`src/rtl/cacheline_mem_arbiter_if.sv`:
```
// Bundle of the icache, dcache and physical-memory signals around cacheline_mem_arbiter.
// slave = arbiter view, master = the caches/memory surrounding it.
interface cacheline_mem_arbiter_if #(
  parameter int ADDR_W = 32,
  parameter int LINE_W = 256
);
  // Request/response protocol: a cache raises read/write with a stable address
  // (and write data) and holds it until its resp pulse; it drops the request the
  // cycle after resp. Memory answers each strobe with a single-cycle mem_resp,
  // and mem_rdata is valid in that same cycle.
  logic [ADDR_W-1:0] i_addr;
  logic              i_read;
  logic              i_resp;
  logic [LINE_W-1:0] i_rdata;

  logic [ADDR_W-1:0] d_addr;
  logic              d_read;
  logic              d_write;
  logic [LINE_W-1:0] d_wdata;
  logic              d_resp;
  logic [LINE_W-1:0] d_rdata;

  logic [ADDR_W-1:0] mem_addr;
  logic              mem_read;
  logic              mem_write;
  logic [LINE_W-1:0] mem_wdata;
  logic              mem_resp;
  logic [LINE_W-1:0] mem_rdata;

  modport slave (
    input  i_addr, i_read, d_addr, d_read, d_write, d_wdata, mem_resp, mem_rdata,
    output i_resp, i_rdata, d_resp, d_rdata, mem_addr, mem_read, mem_write, mem_wdata
  );

  modport master (
    output i_addr, i_read, d_addr, d_read, d_write, d_wdata, mem_resp, mem_rdata,
    input  i_resp, i_rdata, d_resp, d_rdata, mem_addr, mem_read, mem_write, mem_wdata
  );
endinterface

```
`src/rtl/cacheline_mem_arbiter.sv`:
```
// Shares one cacheline memory port between icache and dcache, one transaction at a time,
// alternating priority on conflicts. Define ARB_PERF_CNT_EN to build the perf counters.
module cacheline_mem_arbiter #(
  parameter int ADDR_W = 32,
  parameter int LINE_W = 256
) (
  input  logic                   clk,
  input  logic                   rst,
  cacheline_mem_arbiter_if.slave bus,
  output logic [31:0]            perf_i_grants,
  output logic [31:0]            perf_d_grants,
  output logic [31:0]            perf_conflicts,
  output logic [1:0]             state
);
  localparam logic [1:0] IDLE   = 2'd0;
  localparam logic [1:0] I_BUSY = 2'd1;
  localparam logic [1:0] D_BUSY = 2'd2;

  logic [1:0]        state_q;
  logic              last_d;
  logic [ADDR_W-1:0] addr_q;
  logic [LINE_W-1:0] wdata_q;
  logic              read_q;
  logic              write_q;
  logic              i_pend;
  logic              d_pend;
  logic              grant_i;
  logic              grant_d;
  logic              done;

  assign i_pend  = bus.i_read;
  assign d_pend  = bus.d_read | bus.d_write;
  // On a tie the requester that did not win last time goes first.
  assign grant_d = (state_q == IDLE) && d_pend && (!i_pend || !last_d);
  assign grant_i = (state_q == IDLE) && i_pend && !grant_d;
  assign done    = (state_q != IDLE) && bus.mem_resp;

  always_ff @(posedge clk or posedge rst) begin
    if (rst) begin
      state_q <= IDLE;
      last_d  <= 1'b0;
      addr_q  <= '0;
      wdata_q <= '0;
      read_q  <= 1'b0;
      write_q <= 1'b0;
    end else if (grant_d) begin
      state_q <= D_BUSY;
      addr_q  <= bus.d_addr;
      wdata_q <= bus.d_wdata;
      write_q <= bus.d_write;
      read_q  <= !bus.d_write;
      last_d  <= 1'b1;
    end else if (grant_i) begin
      state_q <= I_BUSY;
      addr_q  <= bus.i_addr;
      read_q  <= 1'b1;
      write_q <= 1'b0;
      last_d  <= 1'b0;
    end else if (done) begin
      state_q <= IDLE;
      read_q  <= 1'b0;
      write_q <= 1'b0;
    end
  end

  assign bus.mem_addr  = addr_q;
  assign bus.mem_wdata = wdata_q;
  assign bus.mem_read  = read_q;
  assign bus.mem_write = write_q;
  assign bus.i_resp    = bus.mem_resp && (state_q == I_BUSY);
  assign bus.d_resp    = bus.mem_resp && (state_q == D_BUSY);
  assign bus.i_rdata   = bus.mem_rdata;
  assign bus.d_rdata   = bus.mem_rdata;
  assign state         = state_q;

`ifdef ARB_PERF_CNT_EN
  logic [31:0] i_cnt;
  logic [31:0] d_cnt;
  logic [31:0] c_cnt;
  logic        conflict;

  assign conflict = ((state_q == I_BUSY) && d_pend) || ((state_q == D_BUSY) && i_pend) ||
                    ((state_q == IDLE) && i_pend && d_pend);

  always_ff @(posedge clk or posedge rst) begin
    if (rst) begin
      i_cnt <= '0;
      d_cnt <= '0;
      c_cnt <= '0;
    end else begin
      if (grant_i && (i_cnt != 32'hFFFF_FFFF)) i_cnt <= i_cnt + 32'd1;
      if (grant_d && (d_cnt != 32'hFFFF_FFFF)) d_cnt <= d_cnt + 32'd1;
      if (conflict && (c_cnt != 32'hFFFF_FFFF)) c_cnt <= c_cnt + 32'd1;
    end
  end

  assign perf_i_grants  = i_cnt;
  assign perf_d_grants  = d_cnt;
  assign perf_conflicts = c_cnt;
`else
  assign perf_i_grants  = 32'd0;
  assign perf_d_grants  = 32'd0;
  assign perf_conflicts = 32'd0;
`endif
endmodule

```
`src/flat_wrapper.sv`:
```
// flat-port wrapper written by rule: the top's interface ports become plain ports
module cacheline_mem_arbiter_flat 
#(
  parameter int ADDR_W = 32,
  parameter int LINE_W = 256
)
  (clk, rst, perf_i_grants, perf_d_grants, perf_conflicts, state, bus_i_addr, bus_i_read, bus_d_addr, bus_d_read, bus_d_write, bus_d_wdata, bus_mem_resp, bus_mem_rdata, bus_i_resp, bus_i_rdata, bus_d_resp, bus_d_rdata, bus_mem_addr, bus_mem_read, bus_mem_write, bus_mem_wdata);
  cacheline_mem_arbiter_if #(.ADDR_W(ADDR_W), .LINE_W(LINE_W)) bus_i ();
  input  logic clk;
  input  logic rst;
  output logic [31:0] perf_i_grants;
  output logic [31:0] perf_d_grants;
  output logic [31:0] perf_conflicts;
  output logic [1:0] state;
  input wire logic [$bits(bus_i.i_addr)-1:0] bus_i_addr;
  input wire logic [$bits(bus_i.i_read)-1:0] bus_i_read;
  input wire logic [$bits(bus_i.d_addr)-1:0] bus_d_addr;
  input wire logic [$bits(bus_i.d_read)-1:0] bus_d_read;
  input wire logic [$bits(bus_i.d_write)-1:0] bus_d_write;
  input wire logic [$bits(bus_i.d_wdata)-1:0] bus_d_wdata;
  input wire logic [$bits(bus_i.mem_resp)-1:0] bus_mem_resp;
  input wire logic [$bits(bus_i.mem_rdata)-1:0] bus_mem_rdata;
  output wire logic [$bits(bus_i.i_resp)-1:0] bus_i_resp;
  output wire logic [$bits(bus_i.i_rdata)-1:0] bus_i_rdata;
  output wire logic [$bits(bus_i.d_resp)-1:0] bus_d_resp;
  output wire logic [$bits(bus_i.d_rdata)-1:0] bus_d_rdata;
  output wire logic [$bits(bus_i.mem_addr)-1:0] bus_mem_addr;
  output wire logic [$bits(bus_i.mem_read)-1:0] bus_mem_read;
  output wire logic [$bits(bus_i.mem_write)-1:0] bus_mem_write;
  output wire logic [$bits(bus_i.mem_wdata)-1:0] bus_mem_wdata;
  assign bus_i.i_addr = bus_i_addr;
  assign bus_i.i_read = bus_i_read;
  assign bus_i.d_addr = bus_d_addr;
  assign bus_i.d_read = bus_d_read;
  assign bus_i.d_write = bus_d_write;
  assign bus_i.d_wdata = bus_d_wdata;
  assign bus_i.mem_resp = bus_mem_resp;
  assign bus_i.mem_rdata = bus_mem_rdata;
  assign bus_i_resp = bus_i.i_resp;
  assign bus_i_rdata = bus_i.i_rdata;
  assign bus_d_resp = bus_i.d_resp;
  assign bus_d_rdata = bus_i.d_rdata;
  assign bus_mem_addr = bus_i.mem_addr;
  assign bus_mem_read = bus_i.mem_read;
  assign bus_mem_write = bus_i.mem_write;
  assign bus_mem_wdata = bus_i.mem_wdata;
  cacheline_mem_arbiter #(.ADDR_W(ADDR_W), .LINE_W(LINE_W)) u_core (.clk(clk), .rst(rst), .bus(bus_i), .perf_i_grants(perf_i_grants), .perf_d_grants(perf_d_grants), .perf_conflicts(perf_conflicts), .state(state));
endmodule
```
`config.mk`:
```
export PLATFORM = ihp-sg13g2
export DESIGN_NAME = cacheline_mem_arbiter_flat
export DESIGN_NICKNAME = d
export VERILOG_FILES = /design/src/rtl/cacheline_mem_arbiter_if.sv /design/src/rtl/cacheline_mem_arbiter.sv /design/src/flat_wrapper.sv
export SDC_FILE = /design/constraint.sdc
export NUM_CORES = 1
export LEC_CHECK = 0
export BUFFER_PORTS_ARGS = -buffer_cell sg13g2_buf_2
export CAP_MARGIN = 20
export CORE_AREA = 24 24 482 485
export CTS_BUF_LIST = sg13g2_buf_8
export DETAILED_ROUTE_END_ITERATION = 12
export DIE_AREA = 0 0 506 509
export SLEW_MARGIN = 15
export SYNTH_ARGS = -nofsm -noshare
export SYNTH_HDL_FRONTEND = slang
export SYNTH_SLANG_ARGS = --single-unit
```
`constraint.sdc`:
```
create_clock -name clk -period 6.7 [get_ports clk]
set_clock_uncertainty 0.2 [all_clocks]
set_input_delay 1.34 -clock clk [delete_from_list [all_inputs] [get_ports clk]]
set_output_delay 1.34 -clock clk [all_outputs]
set_load 0.01 [all_outputs]
```
==> out/qor.yml, run 1 <==
die_y_um: 509
grt_pass1_wl_mm: 165
p_per_area_nw_per_um2: 269
htreeDepth: 3
cpLargestDelayFamily: "buffers and inverters"
rr_worst_depth: 9
tns_ns: 0
p_int_mw: 5.45
cap_violations: 0
worstSetupPathDepth: 10
max_slew_margin_pct: 82.1
cts-root-buf: "buf_8"
ys_seq_area_share_pct: 56.0
crit_path_end: "u_core.bus.mem_wdata[195]"
initial_core_util_pct: 12.2
tap_cells: 0
nets: 2080
layout_min_cycle_time_ns: 3.41
netSwitchingFraction_pct: 28.9
drive_gt1_share_pct: 44.8
crit_arrival_ns: 3.43
grt_pass1_vias: 11000
core.rowCount: 121
worstMarginPinSlew_ns: 0.449
crit_top_cell: "buf_1"
status: "finished clean"
setup_viol: 0
hold_buffers: 0
hold_path_class: "register to register"
layout_commonest_cell: "buf_2"
r2r_slack_ns: 4.10
drtAntennaViolNets: 0
finalWeightedCongestion: 0.621
cts-resized-gates: 0
yosys.cell_types.count: 18
critical_path.endpoint_type: "register"
diodes: 0
max_freq_mhz: 293
first_pass_iters: 4
finalCritPeriodShare_pct: 50.9
grt_usage_pct: 6.71
avgSynthCellArea_um2: 20.0
cts_max_path_buffers: 3
clock-sinks: 293
synthCells: 1281
io_pins: 1484
die_x_um: 506
placed_cell_area_um2: 27400
leakage_nw: 11500
io_buffers: 619
dr_total_vias: 9255
reg2reg_to: "u_core.bus.mem_wdata[195]"
ys_ff_latch: 293
crit_chain: "buf_2 > or2_1 > nand3_1 > buf_1 > buf_1 > buf_1 > buf_1 > buf_1 > buf_1 > mux2_1"
clk_latency_ns: 0.33
drv_slew: 0
grt-ovfl-total: 0
path_buf_inv: 7
cts_tree: "done"
cp-start-kind: "primary input"
path_clk_slew_ns: 0.03
routedWlPerCell_um: 92.4
cp_slowest_cell: "buf_1"
hold_violations: 0
switching_power_mw: 2.22
p_seq_share_pct: 51.5
drv_fanout: 0
dpl.hpwl_mm: 126
p_comb_share_pct: 34.8
routed_via_density: 6.15
core-area_um2: 209000
synthFlopType: "dfrbpq_1"
yosysWarnings: 1
vdd_drop_max_uv: 2200
cp.required_ns: 6.72
die_area_um2: 258000
drc: 0
wl_mm: 139
cts_buffers: 48
worstSetupStartpoint: "bus_d_write"
postCtsSetupRepairBufs: 0
clkPwrFrac_pct: 13.8
antenna_found_initial: 4
crit_fanout: 8
timing.rr.start: "u_core.state[0]"
drt_iter0_markers: 361
grt_start_max_net_pins: 9
rsz0062_at_grt: "false"
netlist_area_um2: 25600
final_cell_area_um2: 28600
power_mw: 7.68
syn2layout_area_growth_pct: 11.7
mostFrequentLayoutCells: "buf_2, mux2_1, dfrbpq_1"
slowest_delay_ns: 0.36
path_class: "primary input to register"
-- per-layer routing --
| metal | up-vias | global-route usage, % | wire (um) |
|---|---|---|---|
| Metal1 | 4203 | - | - |
| Metal2 | 4631 | 11.5 | 54700 |
| Metal3 | 266 | 13.8 | 77700 |
| Metal4 | 155 | 0.277 | 1430 |
| Metal5 | - | 0.861 | 5310 |
-- state kept, by name, indices dropped and copies added (netlist names) --
register	flops
u_core.bus.mem_read	1
u_core.bus.mem_write	1
u_core.state	2
u_core.last_d	1
u_core.bus.mem_wdata	256
u_core.bus.mem_addr	32
-- worst min path at each step --
| stage | from | endpoint | slack (ns) | cells past startpoint |
|---|---|---|---|---|
| 2_1_floorplan | u_core.last_d | u_core.last_d | 0.09 | 1 |
| 6_report | u_core.last_d | u_core.last_d | 0.11 | 1 |
| 3_5_place_dp | u_core.last_d | u_core.last_d | 0.10 | 1 |
| 3_3_place_gp | u_core.last_d | u_core.last_d | 0.1 | 1 |
| 5_1_grt | u_core.bus.mem_wdata[171] | u_core.bus.mem_wdata[171] | 0.12 | 1 |
| 4_1_cts | u_core.last_d | u_core.last_d | 0.11 | 1 |
-- worst reg2reg max path: stages, from the launching register on --
cell	delay, ns
dfrbpq_1	0.29
nor2_2	0.11
nand3_1	0.09
buf_1	0.18
buf_1	0.29
buf_1	0.36
buf_1	0.27
buf_1	0.25
buf_1	0.25
mux2_1	0.21
-- Yosys cell counts (2+ instances only) --
cell type  count  area [um2]
inv_1          3        16.3
o21ai_1        2        18.1
buf_4          5        72.6
nand2_1        2        14.5
buf_1        608        4410
and3_1         2        25.4
dfrbpq_1     293       14400
mux2_1       320        5810
a21o_1         3        38.1
a22oi_1        2        21.7
and2_1         3        27.2
buf_8         32         755
-- cell type report --
class	count	area, um2
repair buffers	717	6330
clock buffers	49	1160
inverters	3	16.3
tie cells	96	697
flip-flops and latches	293	14400
multi-input cells	339	6000
clock inverters	9	65.3
fillers	15200	181000
-- kinds of logic after synthesis --
family	share of synthesized area, %
buffers and inverters	20.5
DFF	56.0
other	0.0283
and+or+nand+nor	0.439
muxes	22.7
AOI/OAI and AO/OA	0.304
-- stage by stage --
stage,cells,worst slack [ns],hold WS (ns),util (%)
floorplan,1376,0.00954,0.0914,-
global placement,1448,2.90,0.0994,13.1
detailed placement,1448,2.91,0.103,13.1
CTS,1506,3.32,0.113,13.7
global route,1506,3.21,0.124,13.7
finish,1506,3.29,0.109,13.7
-- power groups by stage --
stage | combinational, mW | sequential, mW | clock, mW
after detailed placement | 2.78 | 3.98 | 0
after floorplan | 1.35 | 4.08 | 0
after global routing | 2.91 | 4.04 | 1.14
after CTS | 2.77 | 3.98 | 1.07
final | 2.67 | 3.96 | 1.06
after global placement | 2.76 | 3.99 | 0
(Power assumes the default switching activity.)
==> run 2, diff against run 1 <==
--- a/config.mk
+++ b/config.mk
@@ -5,12 +5,13 @@
 export SDC_FILE = /design/constraint.sdc
 export NUM_CORES = 1
 export LEC_CHECK = 0
+export ABC_AREA = 1
 export BUFFER_PORTS_ARGS = -buffer_cell sg13g2_buf_2
 export CAP_MARGIN = 20
-export CORE_AREA = 24 24 482 485
+export CORE_AREA = 24 24 489 492
 export CTS_BUF_LIST = sg13g2_buf_8
 export DETAILED_ROUTE_END_ITERATION = 12
-export DIE_AREA = 0 0 506 509
+export DIE_AREA = 0 0 513 516
 export SLEW_MARGIN = 15
 export SYNTH_ARGS = -nofsm -noshare
 export SYNTH_HDL_FRONTEND = slang
==> constraint.sdc (replaced) <==
create_clock -name clk -period 2.9 [get_ports clk]
set_clock_uncertainty 0.2 [all_clocks]
set_input_delay 0.58 -clock clk [delete_from_list [all_inputs] [get_ports clk]]
set_output_delay 0.58 -clock clk [all_outputs]
set_load 0.01 [all_outputs]
==> run 2 against run 1 <==
Wire length shrank 9.2%. Highest routed layer unchanged. Critical path depth grew 1. Largest cell class unchanged. Synthesized cell count grew 50%. Critical path type unchanged. Utilization grew 0.35 points. Worst setup slack lost 2.4 ns. Sequential power grew 130%. Combinational power grew 100%. Critical endpoint is now u_core.bus.mem_wdata[185]. Worst hold slack lost 0.022 ns. Register-to-register slack lost 3.1 ns. Die area grew 2.8%. Total power grew 120%.
==> out/qor.yml, run 2 <==
cp-start-kind: "primary input"
die_x_um: 513  # +1.4%
drv_slew: 0  # unchanged
io_buffers: 619  # unchanged
layout_min_cycle_time_ns: 1.96
final_util_pct: 14.0  # +0.35 points
r2r_slack_ns: 1.05  # -3.05 ns
clk_latency_ns: 0.34  # about the same
netlist_area_um2: 28000  # +9.3%
cap_violations: 0  # unchanged
avgSynthCellArea_um2: 14.5  # -27%
die_y_um: 516  # +1.4%
clock-sinks: 293  # unchanged
p_per_area_nw_per_um2: 557  # +110%
first_pass_iters: 4  # unchanged
grt_pass1_vias: 13400  # +21%
drtAntennaViolNets: 0  # unchanged
nets: 2758  # +33%
critical_path.endpoint_type: "register"
status: "finished clean"
tap_cells: 0  # unchanged
yosys.cell_types.count: 21  # +3
yosysWarnings: 1  # unchanged
dpl.hpwl_mm: 113  # -10%
core.rowCount: 123  # +1.7%
grt_pass1_wl_mm: 156  # -5.4%
synthTopCellsByArea: "dfrbpq_1, buf_1, o21ai_1"
synthCells: 1927  # +50%
yosysMostFrequentCell: "buf_1"
crit_arrival_ns: 1.96  # -1.47 ns
finalWeightedCongestion: 0.625  # +0.69%
crit_chain: "buf_2 > inv_1 > nand2_1 > nand3_1 > buf_2 > buf_1 > buf_1 > buf_1 > buf_1 > nand2_1 > o21ai_1"
crit_fanout: 8  # unchanged
ys_seq_area_share_pct: 51.3  # -4.8 points
slowest_delay_ns: 0.18  # -0.18 ns
io_pins: 1484  # unchanged
tns_ns: 0  # unchanged
setup_viol: 0  # unchanged
die_area_um2: 265000  # +2.8%
layout_commonest_cell: "buf_2"
cpLargestDelayFamily: "buffers and inverters"
drv_fanout: 0  # unchanged
drt_iter0_markers: 531  # +47%
whs_ns: 0.0866  # -0.0222 ns
finalCritPeriodShare_pct: 67.6
synthFlopType: "dfrbpq_1"
cts_tree: "done"
vdd_drop_max_uv: 9740  # +340%
synth.cells.most_frequent: "buf_1, nand2_1, dfrbpq_1, inv_1, o21ai_1"
postCtsSetupRepairBufs: 0  # unchanged
routedWlPerCell_um: 57.9  # -37%
cp.required_ns: 2.90  # -3.82 ns
path_clk_slew_ns: 0.03  # about the same
core-area_um2: 216000  # +3.1%
grt-ovfl-total: 0  # unchanged
wl_mm: 126  # -9.2%
largest_register_ff_count: 256  # unchanged
hold_buffers: 0  # unchanged
worstMarginPinSlew_ns: 0.298  # -0.151 ns
ys_ff_latch: 293  # unchanged
drive_gt1_share_pct: 31.8  # -13 points
max_freq_mhz: 510
path_class: "primary input to register"
antenna_found_initial: 12  # +8
hold_path_class: "register to register"
cts_max_path_buffers: 3  # unchanged
cts-resized-gates: 0  # unchanged
dp_cells: 2125  # +47%
rsz0062_at_grt: "false"
hold_violations: 0  # unchanged
leakage_nw: 11700  # +2.3%
crit_top_cell: "buf_1"
cts_buffers: 49  # +2.1%
layout.cells.non_filler: 2183  # +45%
cp_slowest_cell: "buf_1"
drc: 0  # unchanged
path_buf_inv: 7  # unchanged
syn2layout_area_growth_pct: 8.12
max_slew_margin_pct: 88.1  # +6.0 points
initial_core_util_pct: 13.0  # +0.73 points
htreeDepth: 3  # unchanged
grt_usage_pct: 5.91  # -0.80 points
routed_via_density: 5.61  # -8.6%
netlist.area_leader.share_pct: 51.3  # -4.8 points
mostFrequentLayoutCells: "buf_2, nand2_1, dfrbpq_1"
grt_start_max_net_pins: 9  # unchanged
cts-root-buf: "buf_8"
dr_total_vias: 12300  # +32%
synth_top_area_cell: "dfrbpq_1"
diodes: 0  # unchanged
run 2: cell count changes in the layout (fill, tap and decap cells not counted), moves of 53 or more:
cell     delta
mux2_1    -320
nand2_1   +295
o21ai_1   +255
inv_1     +253
nor2_1     +63
buf_1      +53
run 2: kinds of logic (layout without fill, tap and decap cells):
logic type | count (synthesis) | after routing | share of synthesized area (%)
AO/OA/AOI/OAI | 291 | 291 | 9.44
buffers and inverters | 941 | 1102 | 28.6
flip-flops | 293 | 293 | 51.3
other | 1 | 96 | 0.0259
AND/OR/NAND/NOR | 401 | 401 | 10.7
run 2: path summary, 6_finish.rpt:
path,start,to,cells after the start
setup / recovery,bus_d_write,u_core.bus.mem_wdata[185],11
hold / removal,u_core.bus.mem_wdata[20],u_core.bus.mem_wdata[20],2
setup reg to reg,u_core.state[1],u_core.bus.mem_wdata[185],8
hold reg to reg,u_core.bus.mem_wdata[20],u_core.bus.mem_wdata[20],2
max in group asynchronous,rst,u_core.bus.mem_wdata[23],6
min in group asynchronous,rst,u_core.bus.mem_addr[8],3
run 2: layer usage:
metal | part of all wire [%] | track usage, % | wire length (um)
Metal2 | 37 | 9.49 | 46500
Metal3 | 55 | 12.1 | 69900
Metal4 | 2.0 | 0.408 | 2490
Metal5 | 5.9 | 1.19 | 7500
run 2: area by class of cell:
class	instances	area [um2]
clock buffers	53	1250
clock inverters	5	43.5
fillers	15900	186000
inverters	263	1460
multi-input cells	692	5640
flip-flops and latches	293	14400
tie cells	96	697
repair buffers	781	6830
run 2: worst register-to-register path: stages (launching register included):
cell	delay, ns
dfrbpq_1	0.24
nor2_2	0.14
nand3_1	0.25
buf_2	0.20
buf_1	0.14
buf_1	0.13
buf_1	0.15
buf_1	0.16
o21ai_1	0.11
run 2: per-stage QoR:
step	cell area, um2	worst slack [ns]	power (mW)
floorplan	28700	0.633	12.4
global placement	29000	0.591	14.5
detailed placement	29000	0.510	14.5
CTS	30300	0.786	17.1
global route	30300	0.731	17.9
finish	30300	0.941	16.9
run 2: power by group:
part           total [mW]  internal [mW]  switching (mW)
clock network        2.52           1.36            1.15
logic                5.41           1.99            3.41
registers            8.92           8.21           0.714
total                16.9           11.6            5.28
==> run 3, diff against run 2 <==
==> constraint.sdc (replaced) <==
create_clock -name clk -period 2 [get_ports clk]
set_clock_uncertainty 0.2 [all_clocks]
set_input_delay 0.4 -clock clk [delete_from_list [all_inputs] [get_ports clk]]
set_output_delay 0.4 -clock clk [all_outputs]
set_load 0.01 [all_outputs]
==> run 3 against run 2 <==
Sequential cell count stayed put. Cell area is 15% higher. Critical path depth is 1 lower. Non-clock buffer count is 274 higher. Combinational power is 65% higher. Final cell count is 13% higher. Register-to-register slack worse by 0.88 ns. Clock power is 42% higher. Sequential power is 46% higher. Worst hold slack worse by 0.041 ns. Global-route usage is 0.33 points higher. Sequential share of layout area is 6.0 points lower. Critical endpoint is now u_core.bus.mem_addr[29]. Largest cell class unchanged. Largest power group unchanged.
==> out/qor.yml, run 3 (synthesis gave the netlist of run 2 again) <==
hold_violations: 0  # unchanged
p_int_mw: 17.6  # +52%
io_buffers: 619  # unchanged
diodes: 0  # unchanged
path_buf_inv: 6  # -1
finalWeightedCongestion: 0.623  # -0.37%
whs_ns: 0.0452  # -0.0415 ns
leakage_nw: 11600  # -1.5%
core-area_um2: 216000  # unchanged
cp-start-kind: "register"
tap_cells: 0  # unchanged
dr_total_vias: 13700  # +12%
grt_start_max_net_pins: 9  # unchanged
layout.cells.non_filler: 2460  # +13%
drc: 0  # unchanged
grt-ovfl-total: 0  # unchanged
drv_slew: 0  # unchanged
drt_iter0_markers: 675  # +27%
first_pass_iters: 5  # +1
crit_chain: "nor2_2 > nand3_1 > buf_4 > buf_8 > buf_8 > buf_8 > buf_1 > nor2_1 > a21oi_1 > dlygate4sd3_1"
die_x_um: 513  # unchanged
largest_register_ff_count: 256  # unchanged
worstMarginPinSlew_ns: 0.246  # -0.0522 ns
initial_core_util_pct: 13.0  # unchanged
clock-sinks: 293  # unchanged
netSwitchingFraction_pct: 31.1  # -0.27 points
vdd_drop_max_uv: 9940  # +2.0%
drive_gt1_share_pct: 29.3  # -2.4 points
switching_power_mw: 7.93  # +50%
cp.required_ns: 2.02  # -0.88 ns
io_pins: 1484  # unchanged
antenna_found_initial: 11  # -1
cpLargestDelayFamily: "buffers and inverters"
setup_viol: 0  # unchanged
die_area_um2: 265000  # unchanged
cp_slowest_cell: "dlygate4sd3_1"
p_comb_share_pct: 34.9  # +2.8 points
nets: 3032  # +9.9%
power_mw: 25.5  # +51%
syn2layout_area_growth_pct: 23.9
cts_buffers: 49  # unchanged
layout_commonest_cell: "buf_2"
grt_pass1_wl_mm: 167  # +7.1%
grt_pass1_vias: 14700  # +9.8%
critical_path.endpoint_type: "register"
path_clk_slew_ns: 0.04  # about the same
dpl.hpwl_mm: 114  # +1.5%
die_y_um: 516  # unchanged
core.rowCount: 123  # unchanged
cts_tree: "done"
p_per_area_nw_per_um2: 736  # +32%
crit_fanout: 8  # unchanged
routed_via_density: 5.57  # -0.74%
status: "finished clean"
htreeDepth: 3  # unchanged
drv_fanout: 0  # unchanged
clk_latency_ns: 0.35  # about the same
slowest_delay_ns: 0.39  # +0.21 ns
grt_usage_pct: 6.24  # +0.33 points
cts_max_path_buffers: 3  # unchanged
rsz0062_at_grt: "false"
crit_top_cell: "buf_8"
mostFrequentLayoutCells: "buf_2, nand2_1, dfrbpq_1"
clkPwrFrac_pct: 14.0  # -1.0 points
max_freq_mhz: 547
drtAntennaViolNets: 0  # unchanged
finalCritPeriodShare_pct: 91.4
max_slew_margin_pct: 90.2  # +2.1 points
crit_arrival_ns: 1.85  # -0.11 ns
hold_path_class: "primary input to register"
dp_cells: 2154  # +1.4%
wl_mm: 134  # +5.9%
p_seq_share_pct: 51.1  # -1.8 points
routedWlPerCell_um: 54.4  # -6.1%
cap_violations: 0  # unchanged
n_fill_cell: 15600  # -2.1%
path_class: "register to register"
cts-root-buf: "buf_8"
layout_min_cycle_time_ns: 1.83
## run 3: changes by cell type in the layout (fill, tap and decap cells not counted)
| cell | previous run | this run |
|---|---|---|
| buf_1 | 150 | 153 |
| buf_16 | 0 | 1 |
| inv_8 | 2 | 3 |
| buf_8 | 54 | 62 |
| buf_2 | 629 | 644 |
| dlygate4sd3_1 | 0 | 241 |
| buf_4 | 1 | 4 |
| inv_1 | 260 | 265 |
## run 3: worst min-delay path: cells and delay by family
family | cells | cell delay [ns]
buffers and inverters | 2 | 0.09
AOI/OAI and AO/OA | 1 | 0.05
## run 3: repair_timing
item | in CTS | in global routing
setup buffers | 0 | 4
hold endpoints to repair | 179 | 32
hold buffers | 209 | 32
resized for setup | 0 | 5
endpoints found under the setup margin | 0 | 27
## run 3: layer usage
layer | vias to the layer above | wire [um] | track usage (%)
Metal1 | 6453 | - | -
Metal2 | 6469 | 50700 | 10.5
Metal3 | 551 | 73900 | 12.7
Metal4 | 236 | 3010 | 0.344
Metal5 | - | 6090 | 1.03
## run 3: final timing paths
check | startpoint | end | slack [ns] | cells after the start
setup / recovery | u_core.state[0] | u_core.bus.mem_addr[29] | 0.17 | 10
hold / removal | bus_d_wdata[64] | u_core.bus.mem_wdata[64] | 0.05 | 3
setup reg to reg | u_core.state[0] | u_core.bus.mem_addr[29] | 0.17 | 10
hold reg to reg | u_core.bus.mem_wdata[111] | u_core.bus.mem_wdata[111] | 0.09 | 2
max in group asynchronous | rst | u_core.bus.mem_wdata[192] | 0.64 | 6
min in group asynchronous | rst | u_core.bus.mem_wdata[80] | 0.23 | 3
## run 3: final cells by class
type / count / area (um2) / area share (%)
inverter: 263 / 1470 / 4.24
clock inverter: 11 / 81.6 / 0.235
timing repair buffer: 1055 / 11300 / 32.5
tie: 96 / 697 / 2.01
multi-input combinational: 692 / 5640 / 16.3
clock buffer: 50 / 1180 / 3.40
sequential: 293 / 14400 / 41.4
## run 3: power by group through the flow
stage | Clock, mW | Sequential (mW) | Combinational, mW
finish | 3.58 | 13.0 | 8.90
global route | 3.89 | 13.3 | 9.91
CTS | 3.64 | 13.0 | 8.96
detailed placement | 0 | 13.1 | 8.28
global placement | 0 | 13.1 | 8.16
floorplan | 0 | 13.3 | 4.63
## run 3: per-stage QoR
step / TNS, ns / setup WS [ns] / utilization [%] / cell area (um2)
final: 0 / 0.173 / 16.1 / 34700
after global routing: 0 / 0.0156 / 16.1 / 34700
after detailed placement: -0.603 / -0.142 / 13.6 / 29400
after floorplan: 0 / 0.553 / - / 28700
after global placement: -0.338 / -0.191 / 13.6 / 29400
after CTS: 0 / 0.00938 / 15.8 / 34100
